===== src/rtl/buttfly_qor_pkg.sv =====
// Shared definitions for the buttfly quality-of-result monitors.
//   err_mon_state_t : monitor FSM state encoding
//   flip_cnt_w()    : width of a bit-flip accumulator for a given word width/window
//   err_rec_t       : one result record for the 8-bit buttfly_0 partition over a
//                     1024-sample window, for consumers that handle whole records
package buttfly_qor_pkg;

  typedef enum logic [1:0] {
    ST_IDLE  = 2'd0,
    ST_RUN   = 2'd1,
    ST_DRAIN = 2'd2,
    ST_DONE  = 2'd3
  } err_mon_state_t;

  // A word of w bits flips at most w bits, so the per-sample popcount needs
  // $clog2(w+1) bits. A window of 2**win_log2 samples adds win_log2 more bits.
  function automatic int flip_cnt_w(input int w, input int win_log2);
    return $clog2(w + 1) + win_log2;
  endfunction

  localparam int QOR_W        = 8;
  localparam int QOR_WIN_LOG2 = 10;

  typedef struct packed {
    logic [QOR_WIN_LOG2:0]                       err_cnt;
    logic [flip_cnt_w(QOR_W, QOR_WIN_LOG2)-1:0]  flip_cnt;
    logic [QOR_W+QOR_WIN_LOG2-1:0]               sum_abs;
    logic [QOR_W-1:0]                            max_abs;
  } err_rec_t;

endpackage


===== src/rtl/buttfly_err_metric.sv =====
// Combinational per-sample error metrics for one approximate/exact word pair.
//   a, e      : approximate and exact words (unsigned, W bits)
//   mismatch  : 1 when any bit differs
//   pop       : number of differing bits
//   absd      : |a - e|
module buttfly_err_metric #(
  parameter int W = 8
) (
  input  logic [W-1:0]           a,
  input  logic [W-1:0]           e,
  output logic                   mismatch,
  output logic [$clog2(W+1)-1:0] pop,
  output logic [W-1:0]           absd
);

  localparam int PW = $clog2(W + 1);

  // Both operands are unsigned, so a W+1-bit signed difference always holds
  // the exact result and its magnitude always fits back into W bits.
  function automatic logic [W-1:0] abs_diff(input logic signed [W:0] d);
    logic signed [W:0] m;
    m = (d < 0) ? -d : d;
    return m[W-1:0];
  endfunction

  logic [W-1:0]      x;
  logic signed [W:0] diff;

  always_comb begin
    x        = a ^ e;
    mismatch = |x;
    pop      = '0;
    for (int i = 0; i < W; i++) begin
      pop = pop + PW'(x[i]);
    end
    diff = $signed({1'b0, a}) - $signed({1'b0, e});
    absd = abs_diff(diff);
  end

endmodule


===== src/rtl/buttfly_0_err_monitor.sv =====
// Error-statistics monitor for the approximate buttfly_0 partition.
// Compares each approximate word with its exact reference over a window of
// 2**WIN_LOG2 accepted samples and returns one result record per window.
//   clk, rst          : clock, synchronous active-high reset
//   start, abort      : open a window (IDLE only) / drop back to IDLE at any time
//   in_valid/in_ready : sample pair handshake for approx_w, exact_w
//   busy              : window collection or pipeline drain in progress
//   res_valid/ready   : result record handshake
//   res_err_cnt       : samples with approx_w != exact_w
//   res_flip_cnt      : total differing bits
//   res_sum_abs       : sum of |approx_w - exact_w|
//   res_max_abs       : largest |approx_w - exact_w|
module buttfly_0_err_monitor
  import buttfly_qor_pkg::*;
#(
  parameter int W        = 8,
  parameter int WIN_LOG2 = 10
) (
  input  logic                                clk,
  input  logic                                rst,
  input  logic                                start,
  input  logic                                abort,
  input  logic                                in_valid,
  output logic                                in_ready,
  input  logic [W-1:0]                        approx_w,
  input  logic [W-1:0]                        exact_w,
  output logic                                busy,
  output logic                                res_valid,
  input  logic                                res_ready,
  output logic [WIN_LOG2:0]                   res_err_cnt,
  output logic [flip_cnt_w(W, WIN_LOG2)-1:0]  res_flip_cnt,
  output logic [W+WIN_LOG2-1:0]               res_sum_abs,
  output logic [W-1:0]                        res_max_abs
);

  localparam int PW = $clog2(W + 1);
  localparam int EW = WIN_LOG2 + 1;
  localparam int FW = flip_cnt_w(W, WIN_LOG2);
  localparam int SW = W + WIN_LOG2;
  localparam logic [WIN_LOG2:0] WIN_N    = {1'b1, {WIN_LOG2{1'b0}}};
  localparam logic [WIN_LOG2:0] WIN_LAST = {1'b0, {WIN_LOG2{1'b1}}};

  err_mon_state_t state, state_nxt;
  logic [WIN_LOG2:0] cnt;
  logic              accept;
  logic              open_win;
  logic              vld_p1, vld_p2;

  logic              mis_p0;
  logic [PW-1:0]     pop_p0;
  logic [W-1:0]      absd_p0;
  logic              mis_p1, mis_p2;
  logic [PW-1:0]     pop_p1, pop_p2;
  logic [W-1:0]      absd_p1, absd_p2;

  logic [EW-1:0]     acc_err;
  logic [FW-1:0]     acc_flip;
  logic [SW-1:0]     acc_sum;
  logic [W-1:0]      acc_max;

  assign in_ready  = (state == ST_RUN) && (cnt < WIN_N);
  assign accept    = in_valid && in_ready;
  assign open_win  = (state == ST_IDLE) && start && !abort;
  assign busy      = (state == ST_RUN) || (state == ST_DRAIN);
  assign res_valid = (state == ST_DONE);

  always_comb begin
    state_nxt = state;
    unique case (state)
      ST_IDLE:  if (start) state_nxt = ST_RUN;
      ST_RUN:   if (accept && cnt == WIN_LAST) state_nxt = ST_DRAIN;
      ST_DRAIN: if (!vld_p1 && !vld_p2) state_nxt = ST_DONE;
      ST_DONE:  if (res_ready) state_nxt = ST_IDLE;
      default:  state_nxt = ST_IDLE;
    endcase
    if (abort) state_nxt = ST_IDLE;
  end

  always_ff @(posedge clk) begin
    if (rst) begin
      state  <= ST_IDLE;
      cnt    <= '0;
      vld_p1 <= 1'b0;
      vld_p2 <= 1'b0;
    end else begin
      state <= state_nxt;
      if (abort) begin
        vld_p1 <= 1'b0;
        vld_p2 <= 1'b0;
      end else if (open_win) begin
        cnt    <= '0;
        vld_p1 <= 1'b0;
        vld_p2 <= 1'b0;
      end else begin
        vld_p1 <= accept;
        vld_p2 <= vld_p1;
        if (accept) cnt <= cnt + 1'b1;
      end
    end
  end

  // ---- stage p0 -> p1: per-sample metrics of the accepted pair ----
  buttfly_err_metric #(.W(W)) u_metric (
    .a        (approx_w),
    .e        (exact_w),
    .mismatch (mis_p0),
    .pop      (pop_p0),
    .absd     (absd_p0)
  );

  always_ff @(posedge clk) begin
    if (accept) begin
      mis_p1  <= mis_p0;
      pop_p1  <= pop_p0;
      absd_p1 <= absd_p0;
    end
  end

  // ---- stage p1 -> p2: metrics handed to the accumulator stage ----
  always_ff @(posedge clk) begin
    mis_p2  <= mis_p1;
    pop_p2  <= pop_p1;
    absd_p2 <= absd_p1;
  end

  // ---- stage p2 -> accumulators ----
  always_ff @(posedge clk) begin
    if (rst || open_win) begin
      acc_err  <= '0;
      acc_flip <= '0;
      acc_sum  <= '0;
      acc_max  <= '0;
    end else if (vld_p2 && !abort) begin
      acc_err  <= acc_err + EW'(mis_p2);
      acc_flip <= acc_flip + FW'(pop_p2);
      acc_sum  <= acc_sum + SW'(absd_p2);
      acc_max  <= (absd_p2 > acc_max) ? absd_p2 : acc_max;
    end
  end

  // ---- accumulators -> result record, loaded once the pipeline is empty ----
  always_ff @(posedge clk) begin
    if (rst) begin
      res_err_cnt  <= '0;
      res_flip_cnt <= '0;
      res_sum_abs  <= '0;
      res_max_abs  <= '0;
    end else if (state == ST_DRAIN && state_nxt == ST_DONE) begin
      res_err_cnt  <= acc_err;
      res_flip_cnt <= acc_flip;
      res_sum_abs  <= acc_sum;
      res_max_abs  <= acc_max;
    end
  end

endmodule

===== config.mk =====
export PLATFORM = ihp-sg13g2
export DESIGN_NAME = buttfly_0_err_monitor
export DESIGN_NICKNAME = d
export VERILOG_FILES = /design/src/rtl/buttfly_qor_pkg.sv /design/src/rtl/buttfly_err_metric.sv /design/src/rtl/buttfly_0_err_monitor.sv
export SDC_FILE = /design/constraint.sdc
export NUM_CORES = 1
export LEC_CHECK = 0
export ABC_AREA = 1
export BUFFER_PORTS_ARGS = -buffer_cell sg13g2_buf_2
export CAP_MARGIN = 10
export CORE_UTILIZATION = 59
export DETAILED_ROUTE_END_ITERATION = 12
export PLACE_DENSITY = 0.82
export SLEW_MARGIN = 5
export SYNTH_ARGS = -nofsm -noshare
export SYNTH_HDL_FRONTEND = slang
export SYNTH_SLANG_ARGS = --single-unit

===== constraint.sdc =====
create_clock -name clk -period 2.3 [get_ports clk]
set_input_delay 0.69 -clock clk [delete_from_list [all_inputs] [get_ports clk]]
set_output_delay 0.69 -clock clk [all_outputs]
set_load 0.01 [all_outputs]

==> summary.md, run 1 <==
| Metric | Value |
|---|---|
| Fin Hold WS | around 0.2 ns |
| Hold_buf cts | 0 |
| Post-DRT Antenna Nets | 0 |
| # setup viols final | 0 |
| Proportion of layout cells with a drive suffix above 1 | approximately 16% |
| Mapped Cells | approximately 840 |
| # IOs | 76 |
| Gate power share | 5.9% |
| Clock power frac | a little over two fifths |
| Internal power | between 5 and 6 mW |
| Synthesized area per cell | around 15 µm² |
| Vias in the first global route | about 6000 |
| Failing checks | fanout limit |
| Fin nets | 1141 |
| Dpl cell area | around 0.015 mm² |
| Max_slew headroom | 79.6% |
| CP peak stage delay | roughly 0.13 ns |
| Final wirelength | 21900 µm |
| Critical-path top delay cell | and3_1 |
| Initial antenna violation count | 0 |
| HPWL Detailed | about 16000 µm |
| Via Count | ~6000 |
| Most used cell, CP | nand2_1 |
| Final core occ | approximately 77% |
| Synth top area share | between 50% and 60% |
| Wire length per cell | about 19 µm |
| CTS clk-pin slew, worst paths | about 0.02 ns |
| Max Root-Sink Buffers | 3 |
| Critical path peak fanout | 5 |
| Register area share after synthesis | about 55% |
| Die Span Y | around 180 µm |
| CP Class | primary input to flop |
| TritonCTS Buffers | 49 |
| Leading cell types in the layout, fill and taps excluded | 145 x inv_1, 143 x dfrbpq_1, 143 x tiehi |
| Clock Latency Late Sink | 0.37 ns |
| Unrepaired setup endpoints after global routing | no |
| Vias per cell | between 5 and 6 |
| Max Transition Viols Final | 0 |
| CTS tree | built |
| Yosys warnings | 1 |
| Final Skew | between 0.006 and 0.007 ns |
| Layout area overhead | 26.8% |
| Lkg Pwr | just over 400 nW |
| Crit path arrival time | approximately 2.2 ns |
| Global-route wire length before repair | about 36000 µm |
| Largest net degree at the start of global routing | 17 |
| # DRC | 0 |
| Total Die Area | roughly 0.033 mm² |
| Part of the power in registers | roughly 52% |
| Max_cap viols | 0 |
| Switch Pwr | 1.20 mW |
| Mapped Area | roughly 0.013 mm² |
| Critical-path cell list | buf_2 -> inv_4 -> nand2_2 -> inv_4 -> and3_1 -> nand2_1 -> inv_1 -> nand2_1 -> inv_2 -> nand2_1 -> inv_2 -> nand2_1 -> inv_2 -> nand2_1 -> inv_2 -> nand2_2 -> nor2b_2 -> nand2_2 -> nor2b_2 -> o21ai_1 -> a21oi_1 |
| Row cnt | 38 |
| Core footprint | 0.0211 mm² |
| Post-route cell area | ~0.016 mm² |
| Final Hold Viols | 0 |
| Commonest non-fill, non-tap cell in the layout | inv_1 |
| Sw Ratio | 17.2% |
| Synth unique cells | 29 |
| Setup bufs post-CTS | 0 |
| Pins over their fanout limit | 1 |
| Outcome | finished, violations left |
| Total GRT Usage | 9.22% |
| Initial Util | 60.8% |
| Final Cycle Share | approximately 83% |
| Die X | 182 µm |
| # clock sinks | ~140 |
| Fmax | approximately 520 MHz |
| Post-route minimum period | roughly 1.9 ns |
| Worst hold path type | flop to flop |
| Fin Setup TNS | 0 ns |
| # resized after CTS | 0 |
| Yosys reg bits | approximately 140 |
| Root buffer cell | buf_8 |
| Top cells by area, synth | dfrbpq_1 55%, a21oi_1 7.6%, o21ai_1 6.1% |
| Grt total ovfl | 0 |
| Req. time, crit path | roughly 2.5 ns |
| Drt first-iter violations | 264 |
| Final Wtd Congestion | between 0.5 and 0.6 |
| Cell Pwr Density | 429 mW/mm² |
| Maximum vdd drop | ~8 mV |
| # diodes | 0 |
| Critical Path End Type | flop |
| # port buffers | 75 |
| Worst Setup Start Kind | primary input |
| H-tree level count | 5 |
| # Taps | 0 |
| DRT Pass-1 Iters | 4 |
| Slew of the pin with the lowest slew margin | 0.510 ns |
| Largest area contributor in the netlist | dfrbpq_1 |
==> power by group through the flow <==
stage               clock network, mW  logic, mW  registers (mW)
finish                           2.97      0.409            3.60
global route                     3.12      0.465            3.61
CTS                              2.99      0.401            3.60
detailed placement                  0      0.397            3.63
global placement                    0      0.386            3.62
floorplan                           0      0.332            3.60
==> layout make-up <==
class | count | area [µm²]
flip-flops and latches | 143 | 7010
clock inverters | 15 | 81.6
repair buffers | 120 | 1050
clock buffers | 49 | 1500
fillers | 892 | 4840
multi-input cells | 522 | 4790
inverters | 140 | 787
tie cells | 143 | 1040
==> Yosys cell counts <==
cell type  count
nor2b_1        7
buf_4          2
dfrbpq_1     143
tiehi          1
nor4_1         2
nand2b_1      14
inv_2          8
o21ai_1       86
buf_1         28
nand4_1        1
inv_4          2
and2_1         1
nor2_2         2
inv_1        130
xor2_1        12
nand2_2       23
xnor2_1       24
a221oi_1       1
and3_1         5
nor3_1        36
a22oi_1        1
nor2b_2        5
nand3_1       28
nand2b_2       1
a21oi_1      108
a21o_1         4
nor3_2         4
nor2_1        78
nand2_1       79
==> cell families after synthesis <==
| logic type | count (synthesis) | share of synthesized area, % |
|---|---|---|
| compound gates | 200 | 14.3 |
| xor+xnor | 36 | 4.08 |
| buf+inv | 170 | 7.95 |
| flops | 143 | 54.6 |
| other cells | 1 | 0.0566 |
| simple gates | 286 | 19.0 |
==> worst paths after layout <==
| path | to | cells after the start | slack [ns] | start |
|---|---|---|---|---|
| setup / recovery | acc_err[10]$_SDFFE_PP0P_ | 21 | 0.39 | abort |
| hold / removal | absd_p2[1]$_DFF_P_ | 0 | 0.21 | absd_p1[1]$_DFFE_PP_ |
| setup reg to reg | acc_flip[12]$_SDFFE_PP0P_ | 16 | 0.50 | acc_flip[0]$_SDFFE_PP0P_ |
| hold reg to reg | absd_p2[1]$_DFF_P_ | 0 | 0.21 | absd_p1[1]$_DFFE_PP_ |
==> flip-flops by register name, indices dropped and copies added (netlist names), 8 cells and up <==
signal        count
res_max_abs       8
res_flip_cnt     14
res_err_cnt      11
res_sum_abs      18
acc_err          11
acc_max           8
absd_p2           8
acc_sum          18
absd_p1           8
acc_flip         14
cnt              11
==> routing by layer <==
layer | track usage [%] | wire (µm) | up-vias
Metal3 | 13.5 | 8870 | 90
Metal2 | 24.7 | 12500 | 2507
Metal5 | 0 | 2 | -
Metal1 | - | - | 3227
Metal4 | 0 | 485 | 2
==> metrics by stage <==
stage	cells	total power, mW	worst slack [ns]
floorplan	978	3.93	0.395
global placement	1068	4.01	0.226
detailed placement	1068	4.03	0.160
CTS	1132	6.99	0.447
global route	1132	7.20	0.285
finish	1132	6.97	0.390
==> worst max-delay path, delay by kind of cell <==
kind                   cells  cell delay [ns]
AND/OR/NAND/NOR           11             0.86
buffers and inverters      8             0.45
AO/OA/AOI/OAI              2             0.16
No activity file was read; power rests on OpenSTA's default activity.
==> run 2, diff against run 1 <==
clock period = 1.85 ns   (was 2.3 ns; I/O delays follow)
==> summary.md, run 2 (same netlist as run 1, synthesis figures left out) <==
| Metric | Value |
|---|---|
| Outcome | finished, violations left |
| Failing checks | fanout limit |
| Proportion of layout cells with a drive suffix above 1 | 14.9% (-1.2 points) |
| H-tree level count | 5 (unchanged) |
| Multi-input logic area | 0.00479 mm² (unchanged) |
| CP Launch Point | acc_sum[1]$_SDFFE_PP0P_ |
| Part of the power in registers | 51.4% (-0.2 points) |
| Initial Util | 60.8% (unchanged) |
| Clock Latency Late Sink | 0.36 ns (about the same) |
| CTS tree | built |
| Dpl ws | -0.104 ns (-0.264 ns) |
| Final Hold Viols | 0 (unchanged) |
| R2r endpoint | acc_sum[3]$_SDFFE_PP0P_ |
| Cell Pwr Density | 525 mW/mm² (+22%) |
| CTS clk-pin slew, worst paths | 0.02 ns (about the same) |
| Via Count | 6055 (+3.9%) |
| Final core occ | 78.6% (+1.6 points) |
| Critical Path End Type | flop |
| # DRC | 0 (unchanged) |
| Largest net degree at the start of global routing | 17 (unchanged) |
| WP buf/inv | 12 (+4) |
| Seq. cell area | 0.00701 mm² (about the same) |
| Final Cycle Share | between 90% and 100% |
| Switch Pwr | 1.51 mW (+26%) |
| # port buffers | 75 (unchanged) |
| Largest regs | acc_sum (18), res_sum_abs (18) |
| Worst setup margin | 0.0487 ns (-0.341 ns) |
| Drt first-iter violations | 318 (+20%) |
| # setup viols final | 0 (unchanged) |
| Fmax | around 560 MHz |
| Fin nets | 1191 (+4.4%) |
| DRT Metal2 WL | 12400 µm (-0.40%) |
| Most used cell, CP | buf_1 |
| Grt total ovfl | 0 (unchanged) |
| Hold Crit Depth | 0 (unchanged) |
| # clock sinks | 143 (unchanged) |
| Final Skew | 0.00651 ns (-0.000270 ns) |
| Total GRT Usage | 9.12% (-0.10 points) |
| Post-route minimum period | between 1.5 and 2 ns |
| Global-route wire length before repair | 36200 µm (-0.30%) |
| CP peak stage delay | 0.22 ns (+0.09 ns) |
| Max Root-Sink Buffers | 3 (unchanged) |
| Critical path peak fanout | 4 (-1) |
| Levels on crit path | 17 (-19%) |
| Beginning of the worst hold path | absd_p1[3]$_DFFE_PP_ |
| Hold_buf cts | 0 (unchanged) |
| R2R cell count | 17 (+1) |
| Initial antenna violation count | 0 (unchanged) |
| Layout area overhead | 29.4% |
| Worst hold path type | flop to flop |
| Row cnt | 38 (unchanged) |
| Root buffer cell | buf_8 |
| Gate power share | 6.2% (+0.3 points) |
| Metal4 wire len | 717 µm (+48%) |
| Wire length on Metal3 | 9010 µm (+1.5%) |
| FILL cells | 885 (-0.78%) |
| R2R Setup Slk | 0.05 ns (-0.45 ns) |
| CP Class | flop to flop |
| Wire length per cell | 18.8 µm (-2.9%) |
| Vias per cell | 5.12 (-0.47%) |
| Lkg Pwr | 394 nW (-4.1%) |
| Max_slew headroom | 89.9% (+10 points) |
| Crit path arrival time | 2.04 ns (-0.11 ns) |
| Clock power frac | 42.4% (about the same) |
| Fin Hold WS | 0.204 ns (-0.00138 ns) |
| Max Transition Viols Final | 0 (unchanged) |
| DRT Pass-1 Iters | 4 (unchanged) |
| # Taps | 0 (unchanged) |
| Req. time, crit path | 2.09 ns (-0.45 ns) |
| Leading cell types in the layout, fill and taps excluded | 144 x inv_1, 143 x tiehi, 142 x dfrbpq_1 |
| Vias in the first global route | 6039 (+0.62%) |
| Die Span Y | 182 µm (unchanged) |
| # diodes | 0 (unchanged) |
| Total Die Area | 0.0333 mm² (unchanged) |
| Critical-path cell list | xor2_1 -> nand2_2 -> o21ai_1 -> buf_1 -> buf_1 -> buf_1 -> buf_1 -> buf_1 -> buf_1 -> buf_1 -> buf_1 -> buf_1 -> buf_1 -> buf_1 -> buf_1 -> xnor2_1 -> a21oi_1 |
| # IOs | 76 (unchanged) |
| Core footprint | 0.0211 mm² (unchanged) |
| Hold path endpoint | absd_p2[3]$_DFF_P_ |
| CP top delay family | buffers and inverters |
| Pins over their fanout limit | 1 (unchanged) |
| Top Layer Used | Metal4 |
| Maximum vdd drop | 7.36 mV (-8.7%) |
| TritonCTS Buffers | 49 (unchanged) |
| Pwr Total | 8.70 mW (+25%) |
| Sw Ratio | 17.4% (+0.16 points) |
| Max_cap viols | 0 (unchanged) |
| Worst Setup Start Kind | flop |
| Commonest non-fill, non-tap cell in the layout | inv_1 |
| Reg-to-Reg Start | acc_sum[1]$_SDFFE_PP0P_ |
| Slew of the pin with the lowest slew margin | 0.254 ns (-0.257 ns) |
| Die X | 182 µm (unchanged) |
| Final wirelength | 22200 µm (+1.4%) |
| HPWL Detailed | 15900 µm (-1.2%) |
| Internal power | 7.19 mW (+25%) |
| Post-DRT Antenna Nets | 0 (unchanged) |
| Critical-path top delay cell | dfrbpq_1 |
| Final Wtd Congestion | 0.502 (about the same) |
-- run 2: repair_timing --
| action | CTS | global route |
|---|---|---|
| endpoints found under the hold margin | 0 | 0 |
| resized for setup | 0 | 2 |
| setup endpoints to repair | 0 | 8 |
| setup buffers | 0 | 17 |
-- run 2: power by group through the flow --
stage | Clock, mW | Combinational [mW] | Sequential (mW)
floorplan | 0 | 0.412 | 4.48
global placement | 0 | 0.496 | 4.51
detailed placement | 0 | 0.515 | 4.51
CTS | 3.72 | 0.524 | 4.48
global route | 3.87 | 0.609 | 4.49
finish | 3.69 | 0.538 | 4.48
-- run 2: worst max path at each step --
| stage | endpoint |
|---|---|
| 6_report | acc_sum[3]$_SDFFE_PP0P_ |
| 5_1_grt | acc_sum[3]$_SDFFE_PP0P_ |
| 4_1_cts | acc_sum[17]$_SDFFE_PP0P_ |
| 3_5_place_dp | pop_p1[2]$_DFFE_PP_ |
| 3_3_place_gp | pop_p1[2]$_DFFE_PP_ |
| 2_1_floorplan | acc_err[10]$_SDFFE_PP0P_ |
-- run 2: layout make-up --
class / instances / share of cell area, %
sequential: 143 / 42.2
timing repair buffer: 170 / 8.31
inverter: 140 / 4.76
clock buffer: 49 / 9.07
clock inverter: 15 / 0.492
tie: 143 / 6.26
multi-input combinational: 522 / 28.9
-- run 2: per-layer routing --
metal   up-vias  GRT usage, %
Metal1     3331             -
Metal2     2604          24.2
Metal3      120          13.4
Metal4        0         0.122
Metal5        -             0
-- run 2: through the flow --
stage,cell area [µm²],setup TNS (ns),std cells
after floorplan,13900,0,978
after CTS,16500,0,1165
final,16600,0,1182
after global placement,14900,-0.0128,1101
after global routing,16600,-0.0848,1182
after detailed placement,14900,-0.322,1101
==> run 3, diff against run 2 <==
ABC_CLOCK_PERIOD_IN_PS = 1850   (was default)
BUFFER_PORTS_ARGS = default   (was -buffer_cell sg13g2_buf_2)
CORE_UTILIZATION = 62   (was 59)
DONT_BUFFER_PORTS = 1   (was default)
==> summary.md, run 3 (same netlist as run 1, synthesis figures left out) <==
| Metric | Value |
|---|---|
| Outcome | finished, violations left |
| Failing checks | fanout limit |
| Internal power | 7.17 mW (-0.25%) |
| Fin nets | 1100 (-7.6%) |
| Total Die Area | 0.0320 mm² (-3.9%) |
| Worst hold path type | flop to flop |
| Fmax | 550 MHz (-0.87%) |
| Max Transition Viols Final | 0 (unchanged) |
| Req. time, crit path | 2.09 ns (about the same) |
| Final Cycle Share | 98.2% (+0.85 points) |
| Initial antenna violation count | 0 (unchanged) |
| Largest regs | acc_sum (18), res_sum_abs (18) |
| Root buffer cell | buf_8 |
| Total GRT Usage | 9.02% (-0.10 points) |
| Layout area overhead | 23.4% |
| CP Class | flop to flop |
| Fin Setup TNS | 0 ns (unchanged) |
| CTS clk-pin slew, worst paths | 0.02 ns (about the same) |
| Crit path arrival time | 2.05 ns (about the same) |
| Vias in the first global route | 5631 (-6.8%) |
| Gate power share | 5.7% (-0.5 points) |
| HPWL Detailed | 15100 µm (-5.2%) |
| Post-route minimum period | 1.82 ns (+0.0158 ns) |
| Via Count | 5738 (-5.2%) |
| Drt first-iter violations | 281 (-12%) |
| Critical Path End Type | flop |
| Commonest non-fill, non-tap cell in the layout | inv_1 |
| Sw Ratio | 17.2% (-0.19 points) |
| Maximum vdd drop | 4.05 mV (-45%) |
| Core footprint | 0.0201 mm² (-4.9%) |
| # clock sinks | 143 (unchanged) |
| Largest net degree at the start of global routing | 17 (unchanged) |
| CTS tree | built |
| Max_slew headroom | 85.6% (-4.3 points) |
| Max Root-Sink Buffers | 3 (unchanged) |
| Grt total ovfl | 0 (unchanged) |
| Initial Util | 63.9% (+3.1 points) |
| Final core occ | 78.9% (+0.23 points) |
| # Taps | 0 (unchanged) |
| Final Skew | 0.0128 ns (+0.00630 ns) |
| # diodes | 0 (unchanged) |
| Post-route cell area | 0.0158 mm² (-4.6%) |
| # DRC | 0 (unchanged) |
| Vias per cell | 5.26 (+2.7%) |
| Die Span Y | 179 µm (-2.0%) |
| DRT Metal2 WL | 11700 µm (-5.7%) |
| Dpl cell area | 0.0140 mm² (-5.6%) |
| Pwr Total | 8.66 mW (-0.48%) |
| Wire length per cell | 19.3 µm (+2.8%) |
| Clock power frac | 42.6% (+0.2 points) |
| Wire length on Metal3 | 8800 µm (-2.3%) |
| Fin Hold WS | 0.203 ns (-0.00103 ns) |
| Part of the power in registers | 51.7% (+0.3 points) |
| Global-route wire length before repair | 33900 µm (-6.1%) |
| # port buffers | 0 (-100%) |
| Pins over their fanout limit | 1 (unchanged) |
| # IOs | 76 (unchanged) |
| Proportion of layout cells with a drive suffix above 1 | 9.81% (-5.1 points) |
| Critical path peak fanout | 4 (unchanged) |
| Unrepaired setup endpoints after global routing | yes |
| TritonCTS Buffers | 49 (unchanged) |
| # setup viols final | 0 (unchanged) |
| Switch Pwr | 1.49 mW (-1.6%) |
| Max_cap viols | 0 (unchanged) |
| Worst Setup Start Kind | flop |
| Row cnt | 37 (-2.6%) |
| Clock Latency Late Sink | 0.37 ns (about the same) |
| Hold_buf cts | 0 (unchanged) |
| Die X | 179 µm (-2.0%) |
| Cell Pwr Density | 547 mW/mm² (+4.3%) |
| Final Hold Viols | 0 (unchanged) |
| Slew of the pin with the lowest slew margin | 0.361 ns (+0.107 ns) |
| Metal4 wire len | 495 µm (-31%) |
| Post-DRT Antenna Nets | 0 (unchanged) |
| DRT Pass-1 Iters | 4 (unchanged) |
| H-tree level count | 5 (unchanged) |
| Final Wtd Congestion | 0.525 (+4.5%) |
| Lkg Pwr | 368 nW (-6.6%) |
| Final wirelength | 21000 µm (-5.1%) |
| Leading cell types in the layout, fill and taps excluded | 145 x inv_1, 143 x tiehi, 140 x dfrbpq_1 |
-- run 3: changes by cell type in the layout (fill, tap and decap cells not counted), sizes merged --
cell / before / now
buf: 219 / 128
-- run 3: stage by stage --
| step | std cells | setup WS (ns) |
|---|---|---|
| 6_report | 1091 | 0.0329 |
| 5_1_grt | 1091 | -0.122 |
| 4_1_cts | 1065 | 0.0613 |
| 3_5_place_dp | 1001 | -0.00549 |
| 3_3_place_gp | 1001 | 0.0259 |
| 2_1_floorplan | 978 | 0.0801 |
-- run 3: repair_timing --
| action | CTS | global route |
|---|---|---|
| endpoints found under the setup margin | 0 | 8 |
| setup buffers | 0 | 26 |
| gates resized for setup | 0 | 3 |
-- run 3: cell type report --
class,count,area (µm²)
Sequential cell,143,7010
Multi-Input combinational cell,522,4790
Fill cell,814,4240
Clock buffer,49,1500
Tie cell,143,1040
Inverter,140,787
Timing Repair Buffer,79,617
Clock inverter,15,81.6
-- run 3: final timing paths --
kind / start / slack, ns / endpoint / cells after the start
worst min-delay path: absd_p1[5]$_DFFE_PP_ / 0.20 / absd_p2[5]$_DFF_P_ / 0
worst min register to register: absd_p1[5]$_DFFE_PP_ / 0.20 / absd_p2[5]$_DFF_P_ / 0
worst max-delay path: absd_p2[2]$_DFF_P_ / 0.03 / acc_sum[3]$_SDFFE_PP0P_ / 20
worst max register to register: absd_p2[2]$_DFF_P_ / 0.03 / acc_sum[3]$_SDFFE_PP0P_ / 20
-- run 3: power by group through the flow --
stage | sequential (mW) | clock (mW) | combinational [mW]
after floorplan | 4.48 | 0 | 0.412
after global placement | 4.50 | 0 | 0.469
after detailed placement | 4.51 | 0 | 0.479
after CTS | 4.48 | 3.72 | 0.484
after global routing | 4.49 | 3.86 | 0.573
final | 4.48 | 3.69 | 0.498
-- run 3: metal layers --
layer | global-route usage [%] | vias up | part of all wire, %
Metal5 | 0 | - | 0
Metal4 | 0.141 | 0 | 2.4
Metal3 | 13.7 | 93 | 42
Metal2 | 23.3 | 2483 | 56
Metal1 | - | 3162 | -
-- run 3: worst max-delay path, stage by stage (launching register included) --
cell	delay, ns
dfrbpq_1	0.21
inv_1	0.06
nand2b_1	0.06
nand2_1	0.10
o21ai_1	0.15
buf_2	0.13
buf_1	0.07
buf_1	0.07
buf_1	0.07
buf_1	0.07
buf_1	0.06
buf_1	0.06
buf_1	0.06
buf_1	0.06
buf_1	0.06
buf_1	0.06
buf_1	0.06
buf_1	0.06
buf_1	0.08
xnor2_1	0.09
a21oi_1	0.07
